[src/rtl/dmem_arb_pkg.sv]
// dmem_arb_pkg: arbiter state encoding, default sizes and counter width helper
package dmem_arb_pkg;
  typedef enum logic {S_CPU, S_HOST} arb_state_e;
  localparam int AW_DEF = 16;
  localparam int DW_DEF = 32;
  localparam int HOST_MAX_WAIT_DEF = 8;
  localparam int BURST_MAX_DEF = 16;
  function automatic int cnt_w(input int n);
    return n > 2 ? $clog2(n) : 1;
  endfunction
endpackage

[src/rtl/dmem_arbiter.sv]
// dmem_arbiter: shares single-port data memory between CPU MEM stage (priority) and a host burst port
module dmem_arbiter
  import dmem_arb_pkg::*;
#(
  parameter int AW = AW_DEF,
  parameter int DW = DW_DEF,
  parameter int HOST_MAX_WAIT = HOST_MAX_WAIT_DEF,
  parameter int BURST_MAX = BURST_MAX_DEF
) (
  input  logic          clk,
  input  logic          rst_n,
  input  logic          c_req,
  input  logic          c_we,
  input  logic [AW-1:0] c_addr,
  input  logic [DW-1:0] c_wdata,
  output logic [DW-1:0] c_rdata,
  output logic          c_stall,
  input  logic          h_valid,
  output logic          h_ready,
  input  logic          h_we,
  input  logic [AW-1:0] h_addr,
  input  logic [DW-1:0] h_wdata,
  input  logic          h_last,
  output logic          h_rvalid,
  output logic [DW-1:0] h_rdata,
  output logic [AW-1:0] m_addr,
  output logic          m_we,
  output logic [DW-1:0] m_wdata,
  input  logic [DW-1:0] m_rdata
);
  localparam int WW = cnt_w(HOST_MAX_WAIT);
  localparam int BW = cnt_w(BURST_MAX);
  arb_state_e state;
  logic [WW-1:0] wait_cnt;
  logic [BW-1:0] beat_cnt;
  logic c_gnt, h_gnt, starve, burst_end;
  always_comb begin
    c_gnt = state == S_CPU && c_req;
    h_gnt = state == S_HOST ? h_valid : h_valid && !c_req;
    starve = wait_cnt == WW'(HOST_MAX_WAIT - 1);
    burst_end = h_last || beat_cnt == BW'(BURST_MAX - 1);
  end
  assign c_stall = c_req && !c_gnt;
  assign h_ready = h_gnt;
  assign c_rdata = m_rdata;
  assign m_addr  = c_gnt ? c_addr : h_addr;
  assign m_we    = c_gnt ? c_we : h_gnt && h_we;
  assign m_wdata = c_gnt ? c_wdata : h_wdata;
  always_ff @(posedge clk or negedge rst_n) begin
    if (!rst_n) begin
      state <= S_CPU;
      wait_cnt <= '0;
      beat_cnt <= '0;
      h_rvalid <= 1'b0;
      h_rdata <= '0;
    end else begin
      h_rvalid <= h_gnt && !h_we;
      if (h_gnt && !h_we) h_rdata <= m_rdata;
      if (state == S_CPU) begin
        if (c_req && h_valid) begin
          wait_cnt <= starve ? '0 : wait_cnt + 1'b1;
          if (starve) begin
            state <= S_HOST;
            beat_cnt <= '0;
          end
        end else wait_cnt <= '0;
        if (h_gnt && !h_last && BURST_MAX > 1) begin
          state <= S_HOST;
          beat_cnt <= BW'(1);
        end
      end else if (h_valid && !burst_end) beat_cnt <= beat_cnt + 1'b1;
      else begin
        state <= S_CPU;
        beat_cnt <= '0;
      end
    end
  end
endmodule

[config.mk]
export PLATFORM = asap7
export DESIGN_NAME = dmem_arbiter
export DESIGN_NICKNAME = d
export VERILOG_FILES = /design/src/rtl/dmem_arb_pkg.sv /design/src/rtl/dmem_arbiter.sv
export SDC_FILE = /design/constraint.sdc
export NUM_CORES = 1
export LEC_CHECK = 0
export ABC_CLOCK_PERIOD_IN_PS = 1069
export BUFFER_PORTS_ARGS = -buffer_cell BUFx2_ASAP7_75t_R
export CAP_MARGIN = 10
export CELL_PAD_IN_SITES_DETAIL_PLACEMENT = 0
export CELL_PAD_IN_SITES_GLOBAL_PLACEMENT = 1
export CORE_MARGIN = 1
export CORE_UTILIZATION = 31
export CORNER = WC
export DETAILED_ROUTE_END_ITERATION = 8
export GPL_ROUTABILITY_DRIVEN = 0
export HOLD_SLACK_MARGIN = 3.0
export PLACE_DENSITY = 0.94
export SLEW_MARGIN = 10
export SYNTH_ARGS = -nofsm -noshare
export SYNTH_HDL_FRONTEND = slang
export SYNTH_SLANG_ARGS = --single-unit
[constraint.sdc]
# times in ps, capacitances in fF
create_clock -name clk -period 1069 [get_ports clk]
set_clock_uncertainty 20 [all_clocks]
set_input_delay 106.9 -clock clk [delete_from_list [all_inputs] [get_ports clk]]
set_output_delay 106.9 -clock clk [all_outputs]
set_load 1 [all_outputs]
==> impl_metrics.py, run 1 <==
metrics = {
    "clock_tree": {
        "cts_resized": 0,
        "cts_tree": "done",
        "cts_buffers": 5,
        "clk_path_buf_depth": 2,
        "cts.sinks": 41,
        "clk_latency_ps": 80,
        "hold_buffers": 1,
        "cts_setup_buffers": 0,
        "cts_max_level": 2,
        "root_buffer": "BUFx4",
        "path_clk_slew_ps": 40,
    },
    "power": {
        "ir_worst_vdd_mv": 0.672,
        "leakage_nw": 628,
        "power_density_nw_per_um2": 1750,
    },
    "route": {
        "vias_per_cell": 5.96,
        "drt_first_pass_iters": 4,
        "routed_wl_microns": 1190,
        "detail-route-antenna-nets": 0,
        "drcViolationCount": 0,
        "num_vias": 3985,
        "drt_iter0_markers": 75,
        "wl_per_cell_microns": 1.77,
    },
    "global_route": {
        "grt_max_degree": 51,
        "grt_use_total_pct": 7.59,
        "grt_pass1_vias": 3884,
        "grt_pass1_wl_microns": 1800,
        "globalRouteOverflowTotal": 0,
    },
    "synth": {
        "synth_cells": 339,
        "synth_top_flop_cell": "DFFASRHQNx1",
        "ys_top_cells_by_area": "DFFASRHQNx1, AO21x1, AND3x1",
        "synth_comb_area_leader": "compound AO/OA/AOI/OAI gates",
        "ys_ff_latch": 41,
        "synthXorXnorAreaFrac_pct": 0,
        "async_reset_ff_share_pct": 100,
        "syn-cell-area_sq_um": 40.1,
        "yosysSeqAreaShare_pct": 38.7,
        "synth_commonest_cells": "AO21x1, AND3x1, BUFx2, INVx1, DFFASRHQNx1",
        "synth_top_area_share_pct": 38.7,
        "syn_area_per_cell_sq_um": 0.118,
        "synthAdderAreaFrac_pct": 0,
        "ys_types": 23,
        "synthSimpleGateAreaFrac_pct": 22.3,
        "synth_most_common_cell": "AO21x1",
        "synth_compound_gate_area_share_pct": 22.5,
        "synth_warnings": 1,
        "yosysTopAreaCell": "DFFASRHQNx1",
    },
    "sta": {
        "finalSetupTns_ps": 0,
        "slew_headroom_pct": 28.0,
        "hold_violations": 0,
        "tightest_slew_ps": 230,
        "final_max_slew_viol_count": 0,
        "fin_crit_sh_pct": 61.8,
        "setup_ws_ps": 408,
        "setup_violations": 0,
        "fmaxAchievable_mhz": 1510,
        "rsz0062_at_grt": "false",
        "holdWs_ps": 19.9,
        "period_needed_ps": 661,
    },
    "critical_path": {
        "worst-r2r-cell-count": 6,
        "r2r-start": "state",
        "slowest_delay_ps": 96,
        "crit_top_cell": "BUFx2",
        "worst-setup-path-type": "flip-flop to output port",
        "regToRegSetupSlack_ps": 482,
        "worstPathArrival_ps": 534,
        "regToRegEndpoint": "h_rdata[29]",
        "worstPathMaxFanout": 50,
        "crit_path_top_delay_cell": "DFFASRHQNx1",
        "critical_path_required_ps": 942,
        "startpoint_type": "flip-flop",
        "path_cells": "BUFx2, NAND2x1, BUFx3, AND3x1, AO21x1, BUFx2",
        "crit_path_end_kind": "output port",
    },
    "worst_hold_path": {
        "hp-class": "input pin to asynchronous set/reset pin",
    },
    "flow_run": {
        "max-cap-violations": 0,
    },
    "cells_and_area": {
        "antenna_cells": 0,
        "syn_to_final_growth_pct": 47.4,
        "fin_nets": 721,
        "drive_gt1_share_pct": 56.6,
    },
    "floorplan": {
        "core-area_sq_um": 126,
        "rows": 41,
        "dieArea_sq_um": 179,
        "io_pins": 251,
        "die_x_microns": 13.4,
        "die_h_microns": 13.4,
        "initial_utilization_pct": 32.0,
    },
    "placed_design": {
        "post-place-ws_ps": 485,
        "dpl.hpwl_microns": 978,
        "port_buffers": 250,
    },
    "outcome": {
        "status": "complete, no violations",
    },
}
metrics by stage:
| step | util [%] | cells | power, mW | cell area [sq um] |
|---|---|---|---|---|
| after floorplan | - | 379 | 0.0645 | 41.9 |
| final | 47.1 | 669 | 0.103 | 59.2 |
| after detailed placement | 46.5 | 660 | 0.0841 | 58.3 |
| after global routing | 47.1 | 669 | 0.107 | 59.2 |
| after global placement | 46.5 | 660 | 0.0837 | 58.3 |
| after CTS | 47.1 | 669 | 0.104 | 59.2 |
sequential cells by signal (all words and copies together), names as in the netlist:
| signal | count |
|---|---|
| wait_cnt | 3 |
| beat_cnt | 4 |
| h_rdata | 32 |
| state | 1 |
| h_rvalid | 1 |
logic make-up after synthesis:
family | count (synthesis)
buffers and inverters | 101
flip-flops | 41
AND/OR/NAND/NOR | 100
other | 1
AO/OA/AOI/OAI | 96
critical path: cells and delay by family (launching register included):
kind	cells	cell delay [ps]
flops	1	96
simple gates	2	102
buf+inv	3	213
compound gates	1	25
how the worst max path moves through the flow:
stage	start	to	slack [ps]	cells past startpoint
5_1_grt	state	m_we	386	6
3_5_place_dp	state	h_rdata[26]	485	6
3_3_place_gp	state	h_rdata[28]	492	6
4_1_cts	state	m_we	409	6
6_report	state	m_we	408	6
2_1_floorplan	c_req	m_we	664	5
power breakdown:
group	switching, mW	internal (mW)	total (mW)	leakage, nW
registers	0.00197	0.0349	0.0370	91.7
logic	0.0199	0.0257	0.0461	524
clock network	0.0123	0.00781	0.0202	12.5
total	0.0342	0.0685	0.103	628
cells in the final DEF, fill, tap and decap left out, types with 5 or more instances in the layout:
cell type / count
DFFASRHQNx1: 41
BUFx4: 5
TIEHIx1: 41
AO21x1: 60
AO21x2: 27
AND3x1: 52
INVx1: 44
BUFx2: 255
AND2x2: 32
routing by layer:
metal / routed length, microns / GRT usage (%) / part of all wire [%] / vias up
M7: 0 / 0 / 0 / -
M6: 0 / 0 / 0 / 0
M5: 78 / 3.17 / 6.6 / 0
M4: 199 / 4.50 / 17 / 93
M3: 486 / 13.3 / 41 / 385
M2: 420 / 16.8 / 35 / 1967
M1: - / - / - / 1540
final cells by class:
class | instances | area [sq um]
Timing Repair Buffer | 256 | 18.7
Tie cell | 41 | 1.79
Fill cell | 656 | 66.4
Clock buffer | 5 | 0.510
Multi-Input combinational cell | 196 | 18.0
Sequential cell | 41 | 15.5
Inverter | 45 | 2.01
Clock inverter | 3 | 0.262
Tap cell | 82 | 2.39
Power figures use the tool's default switching activity.
==> inputs of run 2 (changes only) <==
--- a/config.mk
+++ b/config.mk
@@ -5,18 +5,18 @@
 export SDC_FILE = /design/constraint.sdc
 export NUM_CORES = 1
 export LEC_CHECK = 0
-export ABC_CLOCK_PERIOD_IN_PS = 1069
+export ABC_CLOCK_PERIOD_IN_PS = 660
 export BUFFER_PORTS_ARGS = -buffer_cell BUFx2_ASAP7_75t_R
 export CAP_MARGIN = 10
 export CELL_PAD_IN_SITES_DETAIL_PLACEMENT = 0
 export CELL_PAD_IN_SITES_GLOBAL_PLACEMENT = 1
 export CORE_MARGIN = 1
-export CORE_UTILIZATION = 31
+export CORE_UTILIZATION = 29
 export CORNER = WC
 export DETAILED_ROUTE_END_ITERATION = 8
 export GPL_ROUTABILITY_DRIVEN = 0
 export HOLD_SLACK_MARGIN = 3.0
-export PLACE_DENSITY = 0.94
+export PLACE_DENSITY = 0.89
 export SLEW_MARGIN = 10
 export SYNTH_ARGS = -nofsm -noshare
 export SYNTH_HDL_FRONTEND = slang
==> constraint.sdc (replaced) <==
# times in ps, capacitances in fF
create_clock -name clk -period 660 [get_ports clk]
set_clock_uncertainty 20 [all_clocks]
set_input_delay 66 -clock clk [delete_from_list [all_inputs] [get_ports clk]]
set_output_delay 66 -clock clk [all_outputs]
set_load 1 [all_outputs]
==> run 2 against run 1 <==
Clock-buffer cell count grew 1. Register-to-register slack lost 340 ps. Sequential share of layout area shrank 0.15 points. Cell count grew 0.75%. Critical endpoint is now m_addr[6]. Sequential power grew 62%. Setup slack lost 270 ps. Design area grew 0.59%. Largest power group unchanged. First-iteration DRC count grew 73%. Global-route usage shrank 0.22 points. Total power grew 64%. Non-clock buffer count grew 1. Core utilization shrank 3.4 points.
==> impl_metrics.py, run 2 (same netlist as run 1, synthesis figures left out) <==
metrics = {
    "clock_tree": {
        "path_clk_slew_ps": 40,
        "cts_max_level": 2,
        "cts.sinks": 41,
        "cts_setup_buffers": 0,
        "clk_path_buf_depth": 2,
        "cts_tree": "done",
        "cts_resized": 0,
        "cts_buffers": 5,
        "clk_latency_ps": 81,
        "root_buffer": "BUFx4",
    },
    "route": {
        "routed_wl_microns": 1200,
        "wl_m2_microns": 448,
        "drcViolationCount": 0,
        "detail-route-antenna-nets": 0,
        "drt_first_pass_iters": 4,
        "routed-wl-m3_microns": 496,
        "wl_per_cell_microns": 1.77,
        "vias_per_cell": 5.94,
        "drt_iter0_markers": 130,
        "num_vias": 4004,
        "m4_length_microns": 186,
    },
    "power": {
        "p_switching_uw": 54.7,
        "combPwrFrac_pct": 44.1,
        "power_density_nw_per_um2": 2850,
        "leakage_nw": 633,
        "total_power_uw": 170,
        "switching_share_pct": 32.2,
        "p_seq_share_pct": 35.3,
        "ir_worst_vdd_mv": 1.22,
        "clockPowerShare_pct": 20.6,
        "p_int_uw": 114,
    },
    "cells_and_area": {
        "layout_common_cells": "BUFx2, AO21x1, AND3x1, INVx1",
        "antenna_cells": 0,
        "drive_gt1_share_pct": 56.6,
        "syn_to_final_growth_pct": 48.3,
        "final-seq-area_sq_um": 15.5,
        "fin_nets": 722,
        "fin_util_pct": 43.7,
        "fillers": 704,
        "regMostFlops": "h_rdata",
        "largest_register_ffs": 32,
        "top_regs": "h_rdata: 32 flops, beat_cnt: 4 flops, wait_cnt: 3 flops",
        "multi_input_area_sq_um": 18.0,
        "mostFrequentLayoutCell": "BUFx2",
    },
    "critical_path": {
        "startpoint_type": "flip-flop",
        "critical_path_required_ps": 574,
        "slowest_delay_ps": 107,
        "worstPathArrival_ps": 436,
        "regToRegSetupSlack_ps": 140,
        "regToRegEndpoint": "h_rdata[28]",
        "path_cells": "NAND2x1, BUFx6f, AO21x1, BUFx2",
        "crit_path_top_delay_cell": "DFFASRHQNx1",
        "worst-setup-path-type": "flip-flop to output port",
        "worstPathMaxFanout": 36,
        "crit_path_end_kind": "output port",
        "worst-r2r-cell-count": 6,
        "r2r-start": "state",
    },
    "floorplan": {
        "die_h_microns": 13.8,
        "rows": 43,
        "io_pins": 251,
        "dieArea_sq_um": 189,
        "die_x_microns": 13.8,
        "core-area_sq_um": 136,
        "initial_utilization_pct": 29.5,
    },
    "sta": {
        "setup_violations": 0,
        "fin_crit_sh_pct": 79.0,
        "slew_headroom_pct": 42.4,
        "fmaxAchievable_mhz": 1920,
        "period_needed_ps": 522,
        "tightest_slew_ps": 184,
        "hold_violations": 0,
        "finalSetupTns_ps": 0,
        "final_max_slew_viol_count": 0,
        "rsz0062_at_grt": "false",
    },
    "flow_run": {
        "max-cap-violations": 0,
    },
    "global_route": {
        "globalRouteOverflowTotal": 0,
        "grt_use_total_pct": 7.36,
        "grt_pass1_vias": 3844,
        "grt_max_degree": 53,
        "grt_pass1_wl_microns": 1860,
    },
    "placed_design": {
        "port_buffers": 250,
        "dpl.hpwl_microns": 979,
    },
    "outcome": {
        "status": "complete, no violations",
    },
    "worst_hold_path": {
        "hp-class": "input pin to asynchronous set/reset pin",
    },
}
## run 2: changes by cell type in the layout (fill, tap and decap cells not counted)
cell / before / now
BUFx2: 255 / 254
BUFx8: 0 / 1
INVx5: 1 / 0
BUFx6f: 0 / 1
BUFx3: 1 / 2
## run 2: worst max-delay path by stage
stage,start,endpoint,slack (ps),cells after the start
final,state,m_addr[6],138,4
after global routing,state,h_rdata[3],112,6
after CTS,state,m_addr[6],136,4
after detailed placement,state,h_rdata[26],145,6
after global placement,state,h_rdata[30],149,6
after floorplan,state,h_rdata[10],277,7
## run 2: final cells by class
type	instances	share of cell area, %
Timing Repair Buffer	257	31.7
Multi-Input combinational cell	196	30.2
Sequential cell	41	26.1
Tap cell	86	4.21
Inverter	45	3.38
Tie cell	41	3.01
Clock buffer	6	1.15
Clock inverter	2	0.269
## run 2: metal layers
metal,track usage [%],share of wire [%]
M5,2.77,5.4
M4,4.35,16
M3,12.8,41
M6,0,0
M7,0,0
M2,16.6,37
## run 2: worst max-delay path: cells and delay by family, from the launching register on
family / cells / cell delay, ps
AND/OR/NAND/NOR: 1 / 92
AO/OA/AOI/OAI: 1 / 42
buffers and inverters: 2 / 107
flip-flops: 1 / 107
## run 2: power by group through the flow
stage	Sequential, mW	Combinational (mW)	Clock (mW)
after floorplan	0.0607	0.0435	0
after global placement	0.0611	0.0744	0
after detailed placement	0.0612	0.0748	0
after CTS	0.0599	0.0752	0.0358
after global routing	0.0603	0.0788	0.0374
final	0.0598	0.0748	0.0350
## run 2: timing repair
item	4_1_cts	5_1_grt
endpoints found under the setup margin	0	0
hold endpoints to repair	26	0
hold buffers	1	0
## run 2: through the flow
stage | cells | area [sq um] | hold WS (ps) | setup slack [ps]
6_report | 674 | 59.5 | 10.2 | 138
5_1_grt | 674 | 59.5 | 12.7 | 112
4_1_cts | 674 | 59.5 | 10.8 | 136
3_5_place_dp | 665 | 58.6 | 74.7 | 145
3_3_place_gp | 665 | 58.6 | 73.9 | 149
2_1_floorplan | 379 | 41.9 | 17.8 | 277
==> inputs of run 3 (changes only) <==
--- a/config.mk
+++ b/config.mk
@@ -5,18 +5,18 @@
 export SDC_FILE = /design/constraint.sdc
 export NUM_CORES = 1
 export LEC_CHECK = 0
-export ABC_CLOCK_PERIOD_IN_PS = 660
+export ABC_CLOCK_PERIOD_IN_PS = 450
 export BUFFER_PORTS_ARGS = -buffer_cell BUFx2_ASAP7_75t_R
 export CAP_MARGIN = 10
 export CELL_PAD_IN_SITES_DETAIL_PLACEMENT = 0
 export CELL_PAD_IN_SITES_GLOBAL_PLACEMENT = 1
 export CORE_MARGIN = 1
-export CORE_UTILIZATION = 29
+export CORE_UTILIZATION = 26
 export CORNER = WC
 export DETAILED_ROUTE_END_ITERATION = 8
 export GPL_ROUTABILITY_DRIVEN = 0
 export HOLD_SLACK_MARGIN = 3.0
-export PLACE_DENSITY = 0.89
+export PLACE_DENSITY = 0.85
 export SLEW_MARGIN = 10
 export SYNTH_ARGS = -nofsm -noshare
 export SYNTH_HDL_FRONTEND = slang
==> constraint.sdc (replaced) <==
# times in ps, capacitances in fF
create_clock -name clk -period 450 [get_ports clk]
set_clock_uncertainty 20 [all_clocks]
set_input_delay 45 -clock clk [delete_from_list [all_inputs] [get_ports clk]]
set_output_delay 45 -clock clk [all_outputs]
set_load 1 [all_outputs]
==> run 3 against run 2 <==
Sequential share of layout area down 1.5 points. Routed wire length is 9.9% higher. Largest power group unchanged. Total power is 50% higher. Core utilization decreased by 1.8 points. Critical path depth is 1 higher. Hold slack got worse by 1.9 ps. Global-route usage shrank 0.072 points. Combinational power grew 55%. Sequential power up 47%. Setup slack lost 130 ps.
==> impl_metrics.py, run 3 (same netlist as run 1, synthesis figures left out) <==
metrics = {
    "outcome": {
        "status": "complete, no violations",
    },
    "sta": {
        "setup_ws_ps": 11.0,
        "final_max_slew_viol_count": 0,
        "finalSetupTns_ps": 0,
        "rsz0062_at_grt": "true",
        "fmaxAchievable_mhz": 2280,
        "fin_crit_sh_pct": 97.6,
        "tightest_slew_ps": 161,
        "hold_violations": 0,
        "slew_headroom_pct": 49.8,
        "period_needed_ps": 439,
        "setup_violations": 0,
    },
    "global_route": {
        "grt_pass1_vias": 4055,
        "grt_use_total_pct": 7.29,
        "grt_pass1_wl_microns": 1990,
        "globalRouteOverflowTotal": 0,
        "grt_max_degree": 49,
    },
    "critical_path": {
        "worstPathMaxFanout": 10,
        "crit_path_top_delay_cell": "DFFASRHQNx1",
        "crit_path_end_kind": "output port",
        "worst-r2r-cell-count": 6,
        "startpoint_type": "flip-flop",
        "path_cells": "BUFx6f, NAND2x2, BUFx3, AO21x1, BUFx2",
        "worst-setup-path-type": "flip-flop to output port",
        "worstPathArrival_ps": 374,
        "slowest_delay_ps": 111,
        "critical_path_required_ps": 385,
    },
    "cells_and_area": {
        "mostFrequentLayoutCell": "BUFx2",
        "fin_nets": 763,
        "syn_to_final_growth_pct": 57.1,
        "largest_register_ffs": 32,
        "regMostFlops": "h_rdata",
        "layoutNonFillerInstCount": 719,
        "layout_common_cells": "BUFx2, AO21x1, AND3x1, INVx1",
        "top_regs": "h_rdata: 32 flops, beat_cnt: 4 flops, wait_cnt: 3 flops",
        "drive_gt1_share_pct": 59.8,
        "fillers": 776,
        "antenna_cells": 0,
    },
    "worst_hold_path": {
        "min_delay_path_depth": 3,
        "hp-class": "input pin to flip-flop",
    },
    "floorplan": {
        "dieArea_sq_um": 208,
        "io_pins": 251,
        "core-area_sq_um": 150,
        "die_x_microns": 14.4,
        "die_h_microns": 14.4,
        "rows": 45,
        "initial_utilization_pct": 26.7,
    },
    "route": {
        "vias_per_cell": 5.84,
        "num_vias": 4200,
        "drt_first_pass_iters": 4,
        "drcViolationCount": 0,
        "drt_iter0_markers": 110,
        "detail-route-antenna-nets": 0,
        "wl_per_cell_microns": 1.83,
        "routed_wl_microns": 1320,
    },
    "power": {
        "ir_worst_vdd_mv": 1.33,
        "leakage_nw": 684,
        "total_power_uw": 254,
        "power_density_nw_per_um2": 4030,
    },
    "placed_design": {
        "post-place-ws_ps": 46.5,
        "port_buffers": 250,
        "dpl.hpwl_microns": 1070,
        "place_inst": 672,
    },
    "clock_tree": {
        "path_clk_slew_ps": 35,
        "cts_buffers": 5,
        "cts.sinks": 41,
        "root_buffer": "BUFx4",
        "clk_latency_ps": 79,
        "cts_max_level": 2,
        "cts_tree": "done",
        "clk_path_buf_depth": 2,
    },
    "flow_run": {
        "max-cap-violations": 0,
    },
}
## run 3: power breakdown
| group | total [mW] | internal [mW] | switching (mW) |
|---|---|---|---|
| registers | 0.0880 | 0.0830 | 0.00490 |
| clock network | 0.0502 | 0.0239 | 0.0262 |
| logic | 0.116 | 0.0662 | 0.0489 |
## run 3: layer usage
| metal | wire length (microns) | vias up | track usage, % |
|---|---|---|---|
| M1 | - | 1624 | - |
| M2 | 456 | 2099 | 14.9 |
| M3 | 558 | 382 | 13.9 |
| M4 | 218 | 95 | 4.32 |
| M5 | 80 | 0 | 2.75 |
| M6 | 0 | 0 | 0 |
| M7 | 0 | - | 0 |
## run 3: worst paths after layout
path / start / end / slack, ps
min in group asynchronous: rst_n / h_rdata[25] / 20
max reg2reg: state / beat_cnt[3] / 23
max in group asynchronous: rst_n / h_rdata[0] / 343
max: state / m_wdata[25] / 11
min reg2reg: wait_cnt[2] / wait_cnt[2] / 75
min: h_we / h_rvalid / 8
## run 3: what timing repair did
action / 4_1_cts / 5_1_grt
hold buffers: 35 / 0
pin swaps: 0 / 8
endpoints found under the hold margin: 51 / 0
gates cloned: 1 / 0
setup endpoints to repair: 49 / 5
gates resized for setup: 11 / 3
setup buffers: 3 / 0
## run 3: area by class of cell
cell class                      count  area, sq um  share of cell area (%)
Multi-Input combinational cell    196         18.0                    28.6
Tap cell                           90         2.62                    4.16
Clock inverter                      1       0.0729                   0.116
Timing Repair Buffer              298         22.2                    35.2
Sequential cell                    41         15.5                    24.6
Clock buffer                        7        0.758                    1.20
Inverter                           45         2.03                    3.21
Tie cell                           41         1.79                    2.84
## run 3: worst max-delay path, delay by kind of cell (launching register included)
kind / cells / cell delay (ps)
buf+inv: 3 / 117
compound gates: 1 / 35
flops: 1 / 111
simple gates: 1 / 30
## run 3: stage by stage
stage,cell area (sq um),utilization [%],hold slack (ps)
after global placement,59.0,39.3,51.5
after global routing,63.1,42.0,6.40
after floorplan,41.9,-,-3.25
final,63.1,42.0,8.31
after CTS,63.0,41.9,6.71
after detailed placement,59.0,39.3,53.1
